## src/rtl/keshe_pkg.sv

```systemverilog
// rtl/keshe_pkg.sv - shared state, display-mode and buzzer-source codes for mode_sequencer
package keshe_pkg;

  // Sequencer states; the three countdown states all share the countdown display.
  typedef enum logic [2:0] {
    ST_CLK      = 3'd0,
    ST_SET_T    = 3'd1,
    ST_SET_A    = 3'd2,
    ST_CD_SET   = 3'd3,
    ST_CD_RUN   = 3'd4,
    ST_CD_PAUSE = 3'd5
  } state_t;

  // Display/data select codes.
  localparam logic [1:0] MODE_CLOCK     = 2'b00;
  localparam logic [1:0] MODE_SET_TIME  = 2'b01;
  localparam logic [1:0] MODE_SET_ALARM = 2'b10;
  localparam logic [1:0] MODE_COUNTDOWN = 2'b11;

  // Buzzer source codes.
  localparam logic [1:0] RING_CHIME = 2'b00;
  localparam logic [1:0] RING_ALARM = 2'b01;
  localparam logic [1:0] RING_CD    = 2'b10;
  localparam logic [1:0] RING_MUTED = 2'b11;

endpackage

```

## src/rtl/key_edge.sv

```systemverilog
// rtl/key_edge.sv - two-flop synchronizer plus rising-edge detector for one raw button
module key_edge (
  input  logic CP,
  input  logic CR,
  input  logic key,
  output logic pulse
);

  logic sync_1;
  logic sync_2;
  logic sync_prev;

  // Bring the asynchronous level into the CP domain and keep one cycle of history.
  always_ff @(posedge CP) begin
    if (CR) begin
      sync_1    <= 1'b0;
      sync_2    <= 1'b0;
      sync_prev <= 1'b0;
    end else begin
      sync_1    <= key;
      sync_2    <= sync_1;
      sync_prev <= sync_2;
    end
  end

  // High for exactly one cycle per press, however long the button is held.
  assign pulse = sync_2 & ~sync_prev;

endmodule

```

## src/rtl/mode_sequencer.sv

```systemverilog
// rtl/mode_sequencer.sv - button-driven mode FSM for clock, time/alarm set and countdown
module mode_sequencer
  import keshe_pkg::*;
#(
  parameter int TIMEOUT_S = 30
) (
  input  logic       CP,
  input  logic       CR,
  input  logic       TICK,
  input  logic       KEY_MODE,
  input  logic       LEAD,
  input  logic       EXPORT,
  input  logic       CS,
  input  logic       TC_ALARM,
  input  logic       TC_CD,
  output logic [1:0] MODE,
  output logic       LEAD_TIMER,
  output logic       LEAD_ALARM,
  output logic       EXPORT_SET,
  output logic       CD_LOAD,
  output logic       CD_RUN,
  output logic [1:0] RING
);

  // Idle count at which the next TICK ends the set mode.
  localparam logic [7:0] IDLE_LAST = 8'(TIMEOUT_S - 1);

  state_t     state;
  logic [7:0] idle_cnt;
  logic       export_pend;
  logic       tc_cd_d;
  logic       mute;

  logic       mode_ev;
  logic       lead_ev;
  logic       export_ev;
  logic       cs_ev;
  logic       fsm_ev;
  logic       any_ev;
  logic       idle_state;
  logic       timeout;
  logic       tc_cd_rise;

  key_edge u_key_mode (.CP(CP), .CR(CR), .key(KEY_MODE), .pulse(mode_ev));
  key_edge u_key_lead (.CP(CP), .CR(CR), .key(LEAD),     .pulse(lead_ev));
  key_edge u_key_exp  (.CP(CP), .CR(CR), .key(EXPORT),   .pulse(export_ev));
  key_edge u_key_cs   (.CP(CP), .CR(CR), .key(CS),       .pulse(cs_ev));

  assign fsm_ev     = mode_ev | lead_ev | export_ev;
  assign any_ev     = fsm_ev | cs_ev;
  assign idle_state = (state == ST_SET_T) || (state == ST_SET_A) || (state == ST_CD_SET);
  assign timeout    = idle_state && TICK && (idle_cnt == IDLE_LAST);
  assign tc_cd_rise = TC_CD & ~tc_cd_d;

  // Mode FSM with registered mode, pulse and run outputs; events are taken in
  // KEY_MODE > LEAD > EXPORT order and the lower ones that cycle are dropped.
  always_ff @(posedge CP) begin
    if (CR) begin
      state       <= ST_CLK;
      MODE        <= MODE_CLOCK;
      LEAD_TIMER  <= 1'b0;
      LEAD_ALARM  <= 1'b0;
      EXPORT_SET  <= 1'b0;
      CD_LOAD     <= 1'b0;
      CD_RUN      <= 1'b0;
      export_pend <= 1'b0;
      idle_cnt    <= 8'd0;
      tc_cd_d     <= 1'b0;
    end else begin
      LEAD_TIMER  <= 1'b0;
      LEAD_ALARM  <= 1'b0;
      CD_LOAD     <= 1'b0;
      // The entry export fires one cycle after entering a set mode, unless a
      // key event that same cycle produces its own pulse or moves the state on.
      EXPORT_SET  <= export_pend && !fsm_ev;
      export_pend <= 1'b0;
      tc_cd_d     <= TC_CD;

      if (tc_cd_rise) begin
        CD_RUN <= 1'b0;
      end

      if (any_ev || !idle_state || timeout) begin
        idle_cnt <= 8'd0;
      end else if (TICK) begin
        idle_cnt <= idle_cnt + 8'd1;
      end

      case (state)
        ST_CLK: begin
          if (mode_ev) begin
            state       <= ST_SET_T;
            MODE        <= MODE_SET_TIME;
            export_pend <= 1'b1;
          end
        end

        ST_SET_T: begin
          if (mode_ev) begin
            state       <= ST_SET_A;
            MODE        <= MODE_SET_ALARM;
            export_pend <= 1'b1;
          end else if (lead_ev) begin
            LEAD_TIMER <= 1'b1;
            state      <= ST_CLK;
            MODE       <= MODE_CLOCK;
          end else if (export_ev) begin
            EXPORT_SET <= 1'b1;
          end else if (timeout) begin
            state <= ST_CLK;
            MODE  <= MODE_CLOCK;
          end
        end

        ST_SET_A: begin
          if (mode_ev) begin
            state <= ST_CD_SET;
            MODE  <= MODE_COUNTDOWN;
            CD_RUN <= 1'b0;
          end else if (lead_ev) begin
            LEAD_ALARM <= 1'b1;
            state      <= ST_CLK;
            MODE       <= MODE_CLOCK;
          end else if (export_ev) begin
            EXPORT_SET <= 1'b1;
          end else if (timeout) begin
            state <= ST_CLK;
            MODE  <= MODE_CLOCK;
          end
        end

        ST_CD_SET: begin
          if (mode_ev) begin
            state <= ST_CLK;
            MODE  <= MODE_CLOCK;
          end else if (lead_ev) begin
            CD_LOAD <= 1'b1;
            CD_RUN  <= 1'b1;
            state   <= ST_CD_RUN;
          end else if (timeout) begin
            state <= ST_CLK;
            MODE  <= MODE_CLOCK;
          end
        end

        ST_CD_RUN: begin
          // Leaving to the clock display keeps the countdown running behind it.
          if (mode_ev) begin
            state <= ST_CLK;
            MODE  <= MODE_CLOCK;
          end else if (export_ev) begin
            state  <= ST_CD_PAUSE;
            CD_RUN <= 1'b0;
          end else if (tc_cd_rise) begin
            state <= ST_CD_SET;
          end
        end

        ST_CD_PAUSE: begin
          if (mode_ev) begin
            state <= ST_CLK;
            MODE  <= MODE_CLOCK;
          end else if (lead_ev) begin
            state  <= ST_CD_RUN;
            CD_RUN <= 1'b1;
          end else if (export_ev) begin
            state  <= ST_CD_SET;
            CD_RUN <= 1'b0;
          end
        end

        default: begin
          state <= ST_CLK;
          MODE  <= MODE_CLOCK;
        end
      endcase
    end
  end

  // Buzzer source select; a CS press mutes the current ring requests until both drop.
  always_ff @(posedge CP) begin
    if (CR) begin
      mute <= 1'b0;
      RING <= RING_CHIME;
    end else if (!(TC_ALARM || TC_CD)) begin
      mute <= 1'b0;
      RING <= RING_CHIME;
    end else if (mute || cs_ev) begin
      mute <= 1'b1;
      RING <= RING_MUTED;
    end else if (TC_CD) begin
      RING <= RING_CD;
    end else begin
      RING <= RING_ALARM;
    end
  end

endmodule

```

## config.mk

```make
export PLATFORM = ihp-sg13g2
export DESIGN_NAME = mode_sequencer
export DESIGN_NICKNAME = d
export VERILOG_FILES = /design/src/rtl/keshe_pkg.sv /design/src/rtl/key_edge.sv /design/src/rtl/mode_sequencer.sv
export SDC_FILE = /design/constraint.sdc
export NUM_CORES = 1
export LEC_CHECK = 0
export ABC_CLOCK_PERIOD_IN_PS = 1000
export BUFFER_PORTS_ARGS = -buffer_cell sg13g2_buf_2
export CORE_MARGIN = 22
export CORE_UTILIZATION = 30
export CTS_BUF_LIST = sg13g2_buf_4
export DETAILED_ROUTE_END_ITERATION = 7
export PLACE_DENSITY_LB_ADDON = 0.2
export SYNTH_ARGS = -nofsm -noshare
export SYNTH_HDL_FRONTEND = slang
export SYNTH_SLANG_ARGS = --single-unit
```

## constraint.sdc

```tcl
create_clock -name CP -period 1 [get_ports CP]
set_input_delay 0.1 -clock CP [delete_from_list [all_inputs] [get_ports CP]]
set_output_delay 0.1 -clock CP [all_outputs]
set_load 0.01 [all_outputs]
```

# Yosys cells after proc, flatten, opt, wreduce, memory -nomap -nowiden
# Cells that the tools add are included.
# word_totals
ff_bits	35
input_bits	9
output_inout_bits	9
word_cells	120
# op_classes
addsub	1
n_eq_ne	11
mux	43
bitwise_logic	18
n_reduce_logical	23
# ops
cell	count
two-way mux 3 bit	14
two-way mux 2 bit	11
one-hot mux 3 bit (6 select lines)	1
OR reduction 2 bit	9
two-way mux 1 bit	15
inverter 1 bit	10
one-hot mux 2 bit (5 select lines)	1
adder 8 x 1 -> 8 bit, second input constant	1
== test 8 x 5 -> 1 bit, second input constant	1
!= test 4 bit, second input constant	2
== test 3 x 2 -> 1 bit, second input constant	2
== test 3 bit, second input constant	2
logical OR 1 bit	6
AND reduction 3 bit	2
bitwise AND 1 bit	5
one-hot mux 1 bit (4 select lines)	1
== test 3 x 1 -> 1 bit, second input constant	1
logical AND 1 bit	3
logical NOT 3 bit	1
!= test 3 bit, second input constant	1
OR 1 bit	3
logical NOT 1 bit	2
!= test 2 x 1 -> 1 bit, second input constant	1
!= test 2 bit, second input constant	1

# Depth between registers and ports, before layout
# Gate-level depths: netlist of the first run.
# logic_depth
ltp_word	10
depth_mapped	6
mapped_depth_nobuf	5

# Modules after synthesis
# A second synthesis of the first run with hierarchy kept.
# hier_totals
hier_cells	180
hier_area_um2	3182.3
# modules_own_cells
module	n_inst	cells_each	area_each_um2	seq_area_each_um2
mode_sequencer	1	148	2391.3	1126.7
key_edge	4	8	197.8	147.0

# Worst setup path after synthesis of the first run
# Ideal clock, no wire load.
# synth_timing
path_type	register to register
startpoint	register idle_cnt[0]
endpoint	register state[0]
setup_ns	0.122
arrival_ns	0.794
t_required_ns	0.878
setup_slack_ns	0.085
path_stages_with_launch	6
path_buffers	0
synth_period_minus_slack_ns	0.915
path_cell_list	dfrbpq_1 -> nand2_2 -> nor4_2 -> a21oi_2 -> nor4_1 -> nor2b_1
# synth_via
elab_chain_len	7
elab_cells_between_ends	10
cone_classes	eq/ne: 1; mux: 8; reduce/logical: 1
# synth_rtl
element	line_no	text
start: declaration	mode_sequencer.sv:29	logic [7:0] idle_cnt;
start signal: assignment	mode_sequencer.sv:86	idle_cnt <= idle_cnt + 8'd1;
== test 8 x 5 -> 1 bit (*)	mode_sequencer.sv:52	assign timeout = idle_state && TICK && (idle_cnt == IDLE_LAST);
logical AND 1 bit (*)	mode_sequencer.sv:52	
two-way mux 3 bit (*)	n/a	
two-way mux 3 bit (2 in series)	n/a	
two-way mux 3 bit (on tied branches)	n/a	
one-hot mux 3 bit (6 select lines) (*)	n/a	
end signal: assignment	mode_sequencer.sv:59	state <= ST_CLK;
end signal: assignment	mode_sequencer.sv:92	state <= ST_SET_T;
end signal: assignment	mode_sequencer.sv:100	state <= ST_SET_A;
end: declaration	mode_sequencer.sv:28	state_t state;
# Mark *: on every way between the ends. The rest lies on a longest branch, timed or not.
# A chain may end at the register's enable or synchronous reset.

# Final worst setup path of the first run
# layout_timing
startpoint	register idle_cnt[6]
endpoint	register MODE[1]
# layout_via
elab_chain_len	7
elab_cells_between_ends	10
cone_classes	eq/ne: 1; mux: 8; reduce/logical: 1
# layout_rtl
element	line_no	text
== test 8 x 5 -> 1 bit (*)	mode_sequencer.sv:52	
logical AND 1 bit (*)	mode_sequencer.sv:52	
two-way mux 2 bit (*)	n/a	
two-way mux 2 bit (2 in series)	n/a	
two-way mux 2 bit (on tied branches)	n/a	
one-hot mux 2 bit (5 select lines) (*)	n/a	
end signal: assignment	mode_sequencer.sv:60	MODE <= MODE_CLOCK;
end signal: assignment	mode_sequencer.sv:93	MODE <= MODE_SET_TIME;
end signal: assignment	mode_sequencer.sv:101	MODE <= MODE_SET_ALARM;
end: declaration	mode_sequencer.sv:16	output logic [1:0] MODE,
# Mark *: on every way between the ends. The rest lies on a longest branch, timed or not. The select of a mux whose other input is x is not followed.

==> impl_metrics.csv, run 1 <==
group,metric,value,unit
logic_synthesis,syn_inst,173,
clocking,max-clock-path-buffers,2,
final_layout,most_common_cell_after_layout_fill_and_taps_aside,"sg13g2_tiehi",
clocking,cts-buffers-inserted,9,
floorplan,num_tap_cells,0,
sta,drv_fanout,0,
setup_path,timing.setup.critical_path_class,"reg -> reg",
min_path,hp-class,"in -> reg",
outcome,status,"finished, final reports clean",
floorplan,placeableCoreArea,9860,sq um
global_routing,antenna_found_initial,0,
detailed_routing,vias,1398,
logic_synthesis,postSynthRegisterBits,35,
detailed_routing,route.detailed.wl_per_inst,19.5,um
sta,rsz0062_at_grt,"yes",
detailed_routing,via_cell_ratio,5.22,
setup_path,critical_path_arrival,1.10,ns
power_and_ir_drop,total_leakage_power,379,nW
sta,hold_viol,0,
final_layout,area_growth,30.4,%
clocking,clock_tree.root_cell,"sg13g2_buf_4",
setup_path,timing.critical_path.required,1.11,ns
place,gp_congestion,0.482,
floorplan,die_h,145,um
floorplan,cell_rows,26,
clocking,tritoncts,"built",
sta,setup-violations-final,0,
final_layout,final_nets,274,
logic_synthesis,synth_warnings,1,
setup_path,worst_setup_path_end_kind,"flip-flop",
final_layout,mostFrequentLayoutCells,"sg13g2_tiehi (35), sg13g2_dfrbpq_1 (30), sg13g2_buf_1 (26)",
logic_synthesis,synthDominantCellAreaShare,0.562,
global_routing,grt_pass1_vias,1388,
detailed_routing,drt_iter0_markers,49,
sta,relSlewSlack,0.916,
clocking,insertion_delay,0.23,ns
logic_synthesis,mappedNetlistArea,3050,sq um
place,dp.final_hpwl,3860,um
flow_run,max-cap-violations,0,
sta,fmax,1010,MHz
detailed_routing,postRouteWirelength,5220,um
global_routing,gr-usage-all-layers,0.0348,
final_layout,layout-drive-gt1-share,0.220,
setup_path,timing.critical_path.from_type,"flip-flop",
sta,slew_viol_final,0,
sta,final.setup_skew,0.00468,ns
detailed_routing,route.layer.metal2.wl,2790,um
logic_synthesis,seq_area_frac_synth,0.562,
logic_synthesis,yosys.area.top_type,"sg13g2_dfrbpq_1",
logic_synthesis,ys_types,30,
global_routing,grt_start_max_net_pins,9,
setup_path,critPathMaxFanout,3,
clocking,cts.sinks,35,
clocking,cts_htree_levels,3,
global_routing,grt_remaining_overflow,0,
floorplan,die_area,21000,sq um
clocking,cts.clk_slew.worst_paths,0.04,ns
floorplan,chipWidth,145,um
sta,finalSetupTns,0,ns
final_layout,antennaDiodeCount,0,
place,io_buffer_count,17,
floorplan,floorplan.initialDensity,0.309,
sta,layout_min_cycle_time,0.989,ns
sta,final.period_utilization,0.989,
global_routing,grt_first_pass_wirelength,8040,um
logic_synthesis,post_synth.cell_area_avg,17.6,sq um
detailed_routing,drc_violations_left,0,
detailed_routing,drt.antenna.violating_nets,0,
power_and_ir_drop,vdd.ir_drop.worst,0.00623,V
detailed_routing,metal3RoutedLength,2280,um
detailed_routing,firstDrtPassIters,4,
floorplan,ios,18,
power_and_ir_drop,power_density,702,nW/um^2
logic_synthesis,yosys-top-cells-area,"sg13g2_dfrbpq_1 (56%), sg13g2_nor2b_1 (5.1%), sg13g2_nor2_1 (4.8%), sg13g2_a21oi_1 (4.2%), sg13g2_nand4_1 (2.9%)",
power_and_ir_drop,finalPower,2.79,mW
sta,worstMarginPinSlew,0.210,ns
detailed_routing,routed-wl-metal4,140,um
==> cell usage after synthesis <==
library cell	number
sg13g2_a21oi_1	14
sg13g2_buf_1	4
sg13g2_a22oi_1	2
sg13g2_nand3_1	6
sg13g2_dfrbpq_1	35
sg13g2_inv_2	1
sg13g2_and2_1	5
sg13g2_o21ai_1	5
sg13g2_nor4_2	2
sg13g2_nor2_1	20
sg13g2_nor2b_2	1
sg13g2_nand4_1	8
sg13g2_nand3b_1	2
sg13g2_nor3_1	3
sg13g2_nand2b_1	7
sg13g2_nor2_2	1
sg13g2_or2_1	3
sg13g2_a21oi_2	1
sg13g2_xnor2_1	5
sg13g2_nand2_1	7
sg13g2_nor4_1	6
sg13g2_buf_2	2
sg13g2_buf_8	1
sg13g2_nand2_2	2
sg13g2_and3_1	1
sg13g2_tiehi	1
sg13g2_xor2_1	6
sg13g2_nor2b_1	17
sg13g2_a21o_1	1
sg13g2_inv_1	4
==> registers in the layout (all words and copies together) (netlist names), 2 cells and up <==
signal    cells
idle_cnt      8
MODE          2
state         3
RING          2
==> layer usage <==
layer / GRT usage / up-vias / share of wire
Metal4: 0 / 0 / 0.027
Metal5: 0 / - / 0
Metal1: - / 767 / -
Metal2: 0.0843 / 597 / 0.54
Metal3: 0.0581 / 34 / 0.44
==> what timing repair did <==
| item | in CTS | in global routing |
|---|---|---|
| hold endpoints to repair | 0 | 4 |
| hold buffers | 0 | 4 |
| resized for setup | 1 | 22 |
| pin swaps | 0 | 11 |
| endpoints found under the setup margin | 1 | 8 |
| setup buffers | 0 | 6 |
==> stage by stage <==
stage               worst slack [ns]  cells  utilization  hold slack, ns  cell area (sq um)
detailed placement            0.0119    244        0.365           0.249               3600
global placement             0.00856    244        0.365           0.248               3600
floorplan                     0.0846    207            -           0.172               3300
finish                        0.0112    268        0.403          0.0401               3980
CTS                           0.0178    258        0.382         0.00987               3760
global route                 -0.0327    268        0.403          0.0266               3980
==> worst max-delay path, stage by stage, from the launching register on <==
cell	delay (ns)
sg13g2_dfrbpq_1	0.18
sg13g2_or2_1	0.15
sg13g2_nor4_2	0.22
sg13g2_a21oi_1	0.15
sg13g2_a22oi_1	0.10
sg13g2_a21oi_1	0.07
==> worst paths after layout <==
| path | start | to | slack, ns | depth (start not counted) |
|---|---|---|---|---|
| min reg2reg | u_key_mode.sync_1$_SDFF_PP0_ | u_key_mode.sync_2$_SDFF_PP0_ | 0.26 | 1 |
| max | idle_cnt[6]$_SDFFE_PP0P_ | MODE[1]$_SDFFE_PP0P_ | 0.01 | 5 |
| min | TC_CD | RING[0]$_SDFF_PP0_ | 0.04 | 2 |
| max reg2reg | idle_cnt[6]$_SDFFE_PP0P_ | MODE[1]$_SDFFE_PP0P_ | 0.01 | 5 |
==> where the power goes <==
part | switching, mW | total, mW | internal [mW]
Sequential | 0.0104 | 1.94 | 1.93
Clock | 0.329 | 0.673 | 0.344
Combinational | 0.0965 | 0.176 | 0.0800
==> cell type report <==
cell class / count / area [sq um]
inverter: 5 / 30.8
fill: 644 / 5880
timing repair buffer: 54 / 506
clock buffer: 9 / 131
sequential: 35 / 1720
clock inverter: 5 / 27.2
multi-input combinational: 125 / 1300
tie: 35 / 254
==> logic make-up (layout without fill, tap and decap cells) <==
group           after synthesis  count (layout)  synth area share
other cells                   1              35           0.00238
compound gates               23              23            0.0726
buf+inv                      12              73            0.0327
simple gates                 91              91             0.278
xor+xnor                     11              11            0.0524
flops                        35              35             0.562
No activity file was read; power rests on OpenSTA's default activity.
==> run 2, diff against run 1 <==
- SETUP_SLACK_MARGIN: default -> 0.1
==> impl_metrics.csv, run 2 (synthesis gave the netlist of run 1 again) <==
group,metric,value,unit
outcome,status,"finished with violations",
outcome,violations,"setup timing",
setup_path,slack_of_the_worst_reg_to_reg_path,-0.007,ns
detailed_routing,firstDrtPassIters,4,
final_layout,finish.utilization,0.406,
power_and_ir_drop,vdd.ir_drop.worst,0.00430,V
final_layout,top_register,"idle_cnt",
detailed_routing,route.layer.metal2.wl,2870,um
min_path,hp-start,"LEAD",
setup_path,critical_path.reg2reg.startpoint,"state[2]$_SDFFE_PP0P_",
min_path,hp-class,"in -> reg",
power_and_ir_drop,p_int,2.36,mW
place,io_buffer_count,17,
global_routing,grt_first_pass_wirelength,8290,um
clocking,cts_htree_levels,3,
final_layout,largest_register_ff_count,8,
final_layout,area_growth,31.2,%
floorplan,floorplan.initialDensity,0.309,
min_path,timing.hold.worst_endpoint,"u_key_lead.sync_1$_SDFF_PP0_",
clocking,cts.sinks,35,
clocking,max-clock-path-buffers,2,
floorplan,chipWidth,145,um
power_and_ir_drop,comb_power_share,0.063,
sta,final.period_utilization,1.01,
sta,setup-violations-final,1,
setup_path,reg2reg_depth,5,
detailed_routing,postRouteWirelength,5380,um
floorplan,cell_rows,26,
setup_path,timing.critical_path.from_type,"flip-flop",
detailed_routing,drt.antenna.violating_nets,0,
final_layout,layout-drive-gt1-share,0.285,
final_layout,most_common_cell_after_layout_fill_and_taps_aside,"sg13g2_tiehi",
setup_path,critical_path.startpoint,"state[2]$_SDFFE_PP0P_",
sta,rsz0062_at_grt,"yes",
final_layout,final-instance-count-excl-fill,267,
global_routing,grt_pass1_vias,1372,
sta,relSlewSlack,0.908,
power_and_ir_drop,total_leakage_power,380,nW
detailed_routing,top_signal_layer_used,"Metal4",
global_routing,grt_remaining_overflow,0,
floorplan,die_h,145,um
sta,fin_worst_hold_slack,0.0251,ns
setup_path,r2r-end,"MODE[0]$_SDFFE_PP0P_",
power_and_ir_drop,power_density,704,nW/um^2
clocking,cts-buffers-inserted,9,
setup_path,critical_path_arrival,1.12,ns
detailed_routing,via_cell_ratio,5.08,
place,dpl.cell_count,237,
sta,fmax,993,MHz
clocking,clock_tree.root_cell,"sg13g2_buf_4",
detailed_routing,drc_violations_left,0,
flow_run,max-cap-violations,0,
sta,final_critical_path_setup_slack,-0.00699,ns
place,preCtsSetupSlack,-0.0340,ns
setup_path,critPathMaxFanout,5,
min_path,min_delay_path_depth,2,
setup_path,timing.setup.critical_path_class,"reg -> reg",
clocking,insertion_delay,0.23,ns
final_layout,reg.largest.list,"idle_cnt x8, state x3",
floorplan,die_area,21000,sq um
sta,drv_fanout,0,
final_layout,final_nets,273,
detailed_routing,routed-wl-metal4,162,um
detailed_routing,drt_iter0_markers,39,
detailed_routing,route.detailed.wl_per_inst,20.2,um
place,dp.final_hpwl,3700,um
sta,hold_viol,0,
detailed_routing,metal3RoutedLength,2350,um
final_layout,mostFrequentLayoutCells,"sg13g2_tiehi (35), sg13g2_dfrbpq_1 (26), sg13g2_buf_1 (26)",
global_routing,gr-usage-all-layers,0.0363,
setup_path,timing.critical_path.required,1.11,ns
sta,finalSetupTns,-0.00699,ns
final_layout,antennaDiodeCount,0,
power_and_ir_drop,sw_share,0.163,
place,gp_congestion,0.480,
sta,final.setup_skew,0.00608,ns
detailed_routing,vias,1357,
sta,worstMarginPinSlew,0.231,ns
global_routing,grt_start_max_net_pins,9,
sta,slew_viol_final,0,
clocking,tritoncts,"built",
global_routing,antenna_found_initial,0,
power_and_ir_drop,power.sequential.fraction,0.690,
clocking,cts.clk_slew.worst_paths,0.04,ns
power_and_ir_drop,net-switching-power,459,uW
floorplan,ios,18,
floorplan,num_tap_cells,0,
final_layout,fill_cells,631,
sta,layout_min_cycle_time,1.01,ns
floorplan,placeableCoreArea,9860,sq um
power_and_ir_drop,clock_power_share,0.247,
setup_path,worst_setup_path_end_kind,"flip-flop",
[run 2: worst max path at each step]
| stage | to | slack [ns] | depth (start not counted) |
|---|---|---|---|
| floorplan | state[0]$_SDFFE_PP0P_ | 0.10 | 5 |
| detailed placement | state[0]$_SDFFE_PP0P_ | -0.03 | 5 |
| CTS | MODE[0]$_SDFFE_PP0P_ | 0.03 | 5 |
| finish | MODE[0]$_SDFFE_PP0P_ | -0.007 | 5 |
| global route | MODE[0]$_SDFFE_PP0P_ | -0.05 | 5 |
| global placement | MODE[0]$_SDFFE_PP0P_ | -0.04 | 5 |
[run 2: worst max-delay path, cell delays in order (launching register included)]
cell and delay (ns):
sg13g2_dfrbpq_2 0.20, sg13g2_nand2b_2 0.13, sg13g2_nor4_2 0.25, sg13g2_a21oi_1 0.13
sg13g2_o21ai_1 0.11, sg13g2_a21oi_1 0.07
[run 2: repair_timing]
item | 4_1_cts | 5_1_grt
endpoints found under the setup margin | 15 | 17
setup buffers | 3 | 12
hold endpoints to repair | 0 | 1
pin swaps | 7 | 26
gates resized for setup | 15 | 24
hold buffers | 0 | 1
[run 2: final cells by class]
class	instances	area (sq um)	area share
clock inverters	5	27.2	0.00680
inverters	5	29.0	0.00725
repair buffers	53	481	0.120
flip-flops and latches	35	1730	0.432
tie cells	35	254	0.0635
multi-input cells	125	1350	0.337
clock buffers	9	131	0.0326
[run 2: metrics by stage]
step	area [sq um]	power, mW
global placement	3540	2.11
global route	4000	2.93
floorplan	3300	2.06
detailed placement	3540	2.11
CTS	3790	2.83
finish	4000	2.82
[run 2: power groups by stage]
stage / clock (mW) / combinational, mW / sequential [mW]
2_1_floorplan: 0 / 0.0974 / 1.96
3_3_place_gp: 0 / 0.149 / 1.96
3_5_place_dp: 0 / 0.148 / 1.96
4_1_cts: 0.730 / 0.158 / 1.94
5_1_grt: 0.788 / 0.197 / 1.94
6_report: 0.695 / 0.178 / 1.94
[run 2: layer usage]
layer	track usage	up-vias
Metal5	0	-
Metal4	0	0
Metal3	0.0581	32
Metal2	0.0911	561
Metal1	-	764
==> run 3, diff against run 2 <==
==> constraint.sdc (replaced) <==
create_clock -name CP -period 1 [get_ports CP]
set_input_delay 0.15 -clock CP [delete_from_list [all_inputs] [get_ports CP]]
set_output_delay 0.15 -clock CP [all_outputs]
set_load 0.01 [all_outputs]
==> impl_metrics.csv, run 3 (synthesis gave the netlist of run 1 again) <==
group,metric,value,unit
final_layout,area_growth,30.9,%
clocking,insertion_delay,0.23,ns
final_layout,final_nets,274,
power_and_ir_drop,sw_share,0.155,
sta,fmax,1020,MHz
power_and_ir_drop,p_int,2.36,mW
floorplan,ios,18,
detailed_routing,drc_violations_left,0,
final_layout,finish.utilization,0.405,
sta,layout_min_cycle_time,0.981,ns
floorplan,chipWidth,145,um
flow_run,max-cap-violations,0,
clocking,tritoncts,"built",
global_routing,grt_pass1_vias,1430,
final_layout,layout-drive-gt1-share,0.261,
sta,fin_worst_hold_slack,0.0694,ns
detailed_routing,drt_iter0_markers,62,
setup_path,timing.critical_path.required,1.11,ns
sta,rsz0062_at_grt,"yes",
final_layout,reg.largest.list,"idle_cnt x8, state x3",
final_layout,design_area,3990,sq um
setup_path,worst_setup_path_end_kind,"flip-flop",
detailed_routing,vias,1371,
clocking,post_cts_hold_buffer_count,0,
sta,setup-violations-final,0,
setup_path,timing.setup.critical_path_class,"reg -> reg",
sta,worstMarginPinSlew,0.210,ns
sta,final.period_utilization,0.981,
global_routing,grt_start_max_net_pins,9,
min_path,hp-class,"in -> reg",
place,placed_cell_area,3580,sq um
power_and_ir_drop,vdd.ir_drop.worst,0.00522,V
clocking,cts-buffers-inserted,9,
power_and_ir_drop,comb_power_share,0.061,
power_and_ir_drop,net-switching-power,433,uW
detailed_routing,route.detailed.wl_per_inst,19.6,um
setup_path,critical_path_arrival,1.09,ns
global_routing,antenna_found_initial,0,
sta,drv_fanout,0,
sta,finalSetupTns,0,ns
sta,slew_viol_final,0,
floorplan,floorplan.initialDensity,0.309,
sta,hold_viol,0,
power_and_ir_drop,total_leakage_power,381,nW
clocking,max-clock-path-buffers,2,
global_routing,gr-usage-all-layers,0.0357,
detailed_routing,via_cell_ratio,5.12,
sta,relSlewSlack,0.916,
clocking,cts_htree_levels,3,
global_routing,grt_remaining_overflow,0,
place,gp_congestion,0.479,
floorplan,cell_rows,26,
clocking,cts.sinks,35,
floorplan,die_area,21000,sq um
sta,final.setup_skew,0.00715,ns
global_routing,grt_first_pass_wirelength,8200,um
outcome,status,"finished, final reports clean",
place,io_buffer_count,17,
sta,final_critical_path_setup_slack,0.0192,ns
setup_path,timing.critical_path.from_type,"flip-flop",
setup_path,critPathMaxFanout,2,
power_and_ir_drop,clock_power_share,0.241,
place,preCtsSetupSlack,-0.0219,ns
detailed_routing,postRouteWirelength,5250,um
clocking,clock_tree.root_cell,"sg13g2_buf_4",
power_and_ir_drop,power.sequential.fraction,0.697,
floorplan,placeableCoreArea,9860,sq um
floorplan,die_h,145,um
final_layout,antennaDiodeCount,0,
final_layout,mostFrequentLayoutCells,"sg13g2_tiehi (35), sg13g2_dfrbpq_1 (26), sg13g2_buf_1 (26)",
final_layout,top_register,"idle_cnt",
place,dp.final_hpwl,3770,um
final_layout,most_common_cell_after_layout_fill_and_taps_aside,"sg13g2_tiehi",
final_layout,largest_register_ff_count,8,
detailed_routing,firstDrtPassIters,4,
clocking,cts.clk_slew.worst_paths,0.04,ns
floorplan,num_tap_cells,0,
power_and_ir_drop,power_density,699,nW/um^2
detailed_routing,drt.antenna.violating_nets,0,
run 3: area by class of cell:
type,count,area (sq um)
fillers,637,5870
flip-flops and latches,35,1730
multi-input cells,125,1320
repair buffers,54,503
tie cells,35,254
clock buffers,9,131
inverters,5,30.8
clock inverters,5,27.2
run 3: path summary, 6_finish.rpt:
check | startpoint | endpoint | slack [ns] | depth (start not counted)
worst max-delay path | idle_cnt[6]$_SDFFE_PP0P_ | MODE[0]$_SDFFE_PP0P_ | 0.02 | 6
worst min-delay path | EXPORT | u_key_exp.sync_1$_SDFF_PP0_ | 0.07 | 2
worst max register to register | idle_cnt[6]$_SDFFE_PP0P_ | MODE[0]$_SDFFE_PP0P_ | 0.02 | 6
worst min register to register | u_key_mode.sync_1$_SDFF_PP0_ | u_key_mode.sync_2$_SDFF_PP0_ | 0.26 | 1
run 3: what timing repair did:
item,4_1_cts,5_1_grt
setup buffers,6,8
pin swaps,11,14
setup endpoints to repair,14,17
resized for setup,16,18
run 3: metal layers:
layer	share of wire	track usage	vias up	wire length (um)
Metal4	0.036	0.000438	0	189
Metal5	0	0	-	0
Metal1	-	-	767	-
Metal2	0.53	0.0891	575	2790
Metal3	0.43	0.0573	29	2270
run 3: critical path, stage by stage, from the launching register on:
cell and delay, ns:
sg13g2_dfrbpq_1 0.18, sg13g2_or2_1 0.13, sg13g2_buf_2 0.09, sg13g2_nor4_2 0.20
sg13g2_a21oi_2 0.10, sg13g2_o21ai_1 0.10, sg13g2_a21oi_1 0.07
run 3: power groups by stage:
| stage | registers, mW | clock network [mW] | logic, mW |
|---|---|---|---|
| floorplan | 1.96 | 0 | 0.0974 |
| global placement | 1.96 | 0 | 0.153 |
| detailed placement | 1.96 | 0 | 0.152 |
| CTS | 1.94 | 0.713 | 0.158 |
| global route | 1.95 | 0.765 | 0.190 |
| finish | 1.95 | 0.673 | 0.171 |
run 3: per-stage QoR:
step / power, mW / cells
6_report: 2.79 / 268
5_1_grt: 2.90 / 268
4_1_cts: 2.81 / 260
3_5_place_dp: 2.12 / 240
3_3_place_gp: 2.12 / 240
2_1_floorplan: 2.06 / 207
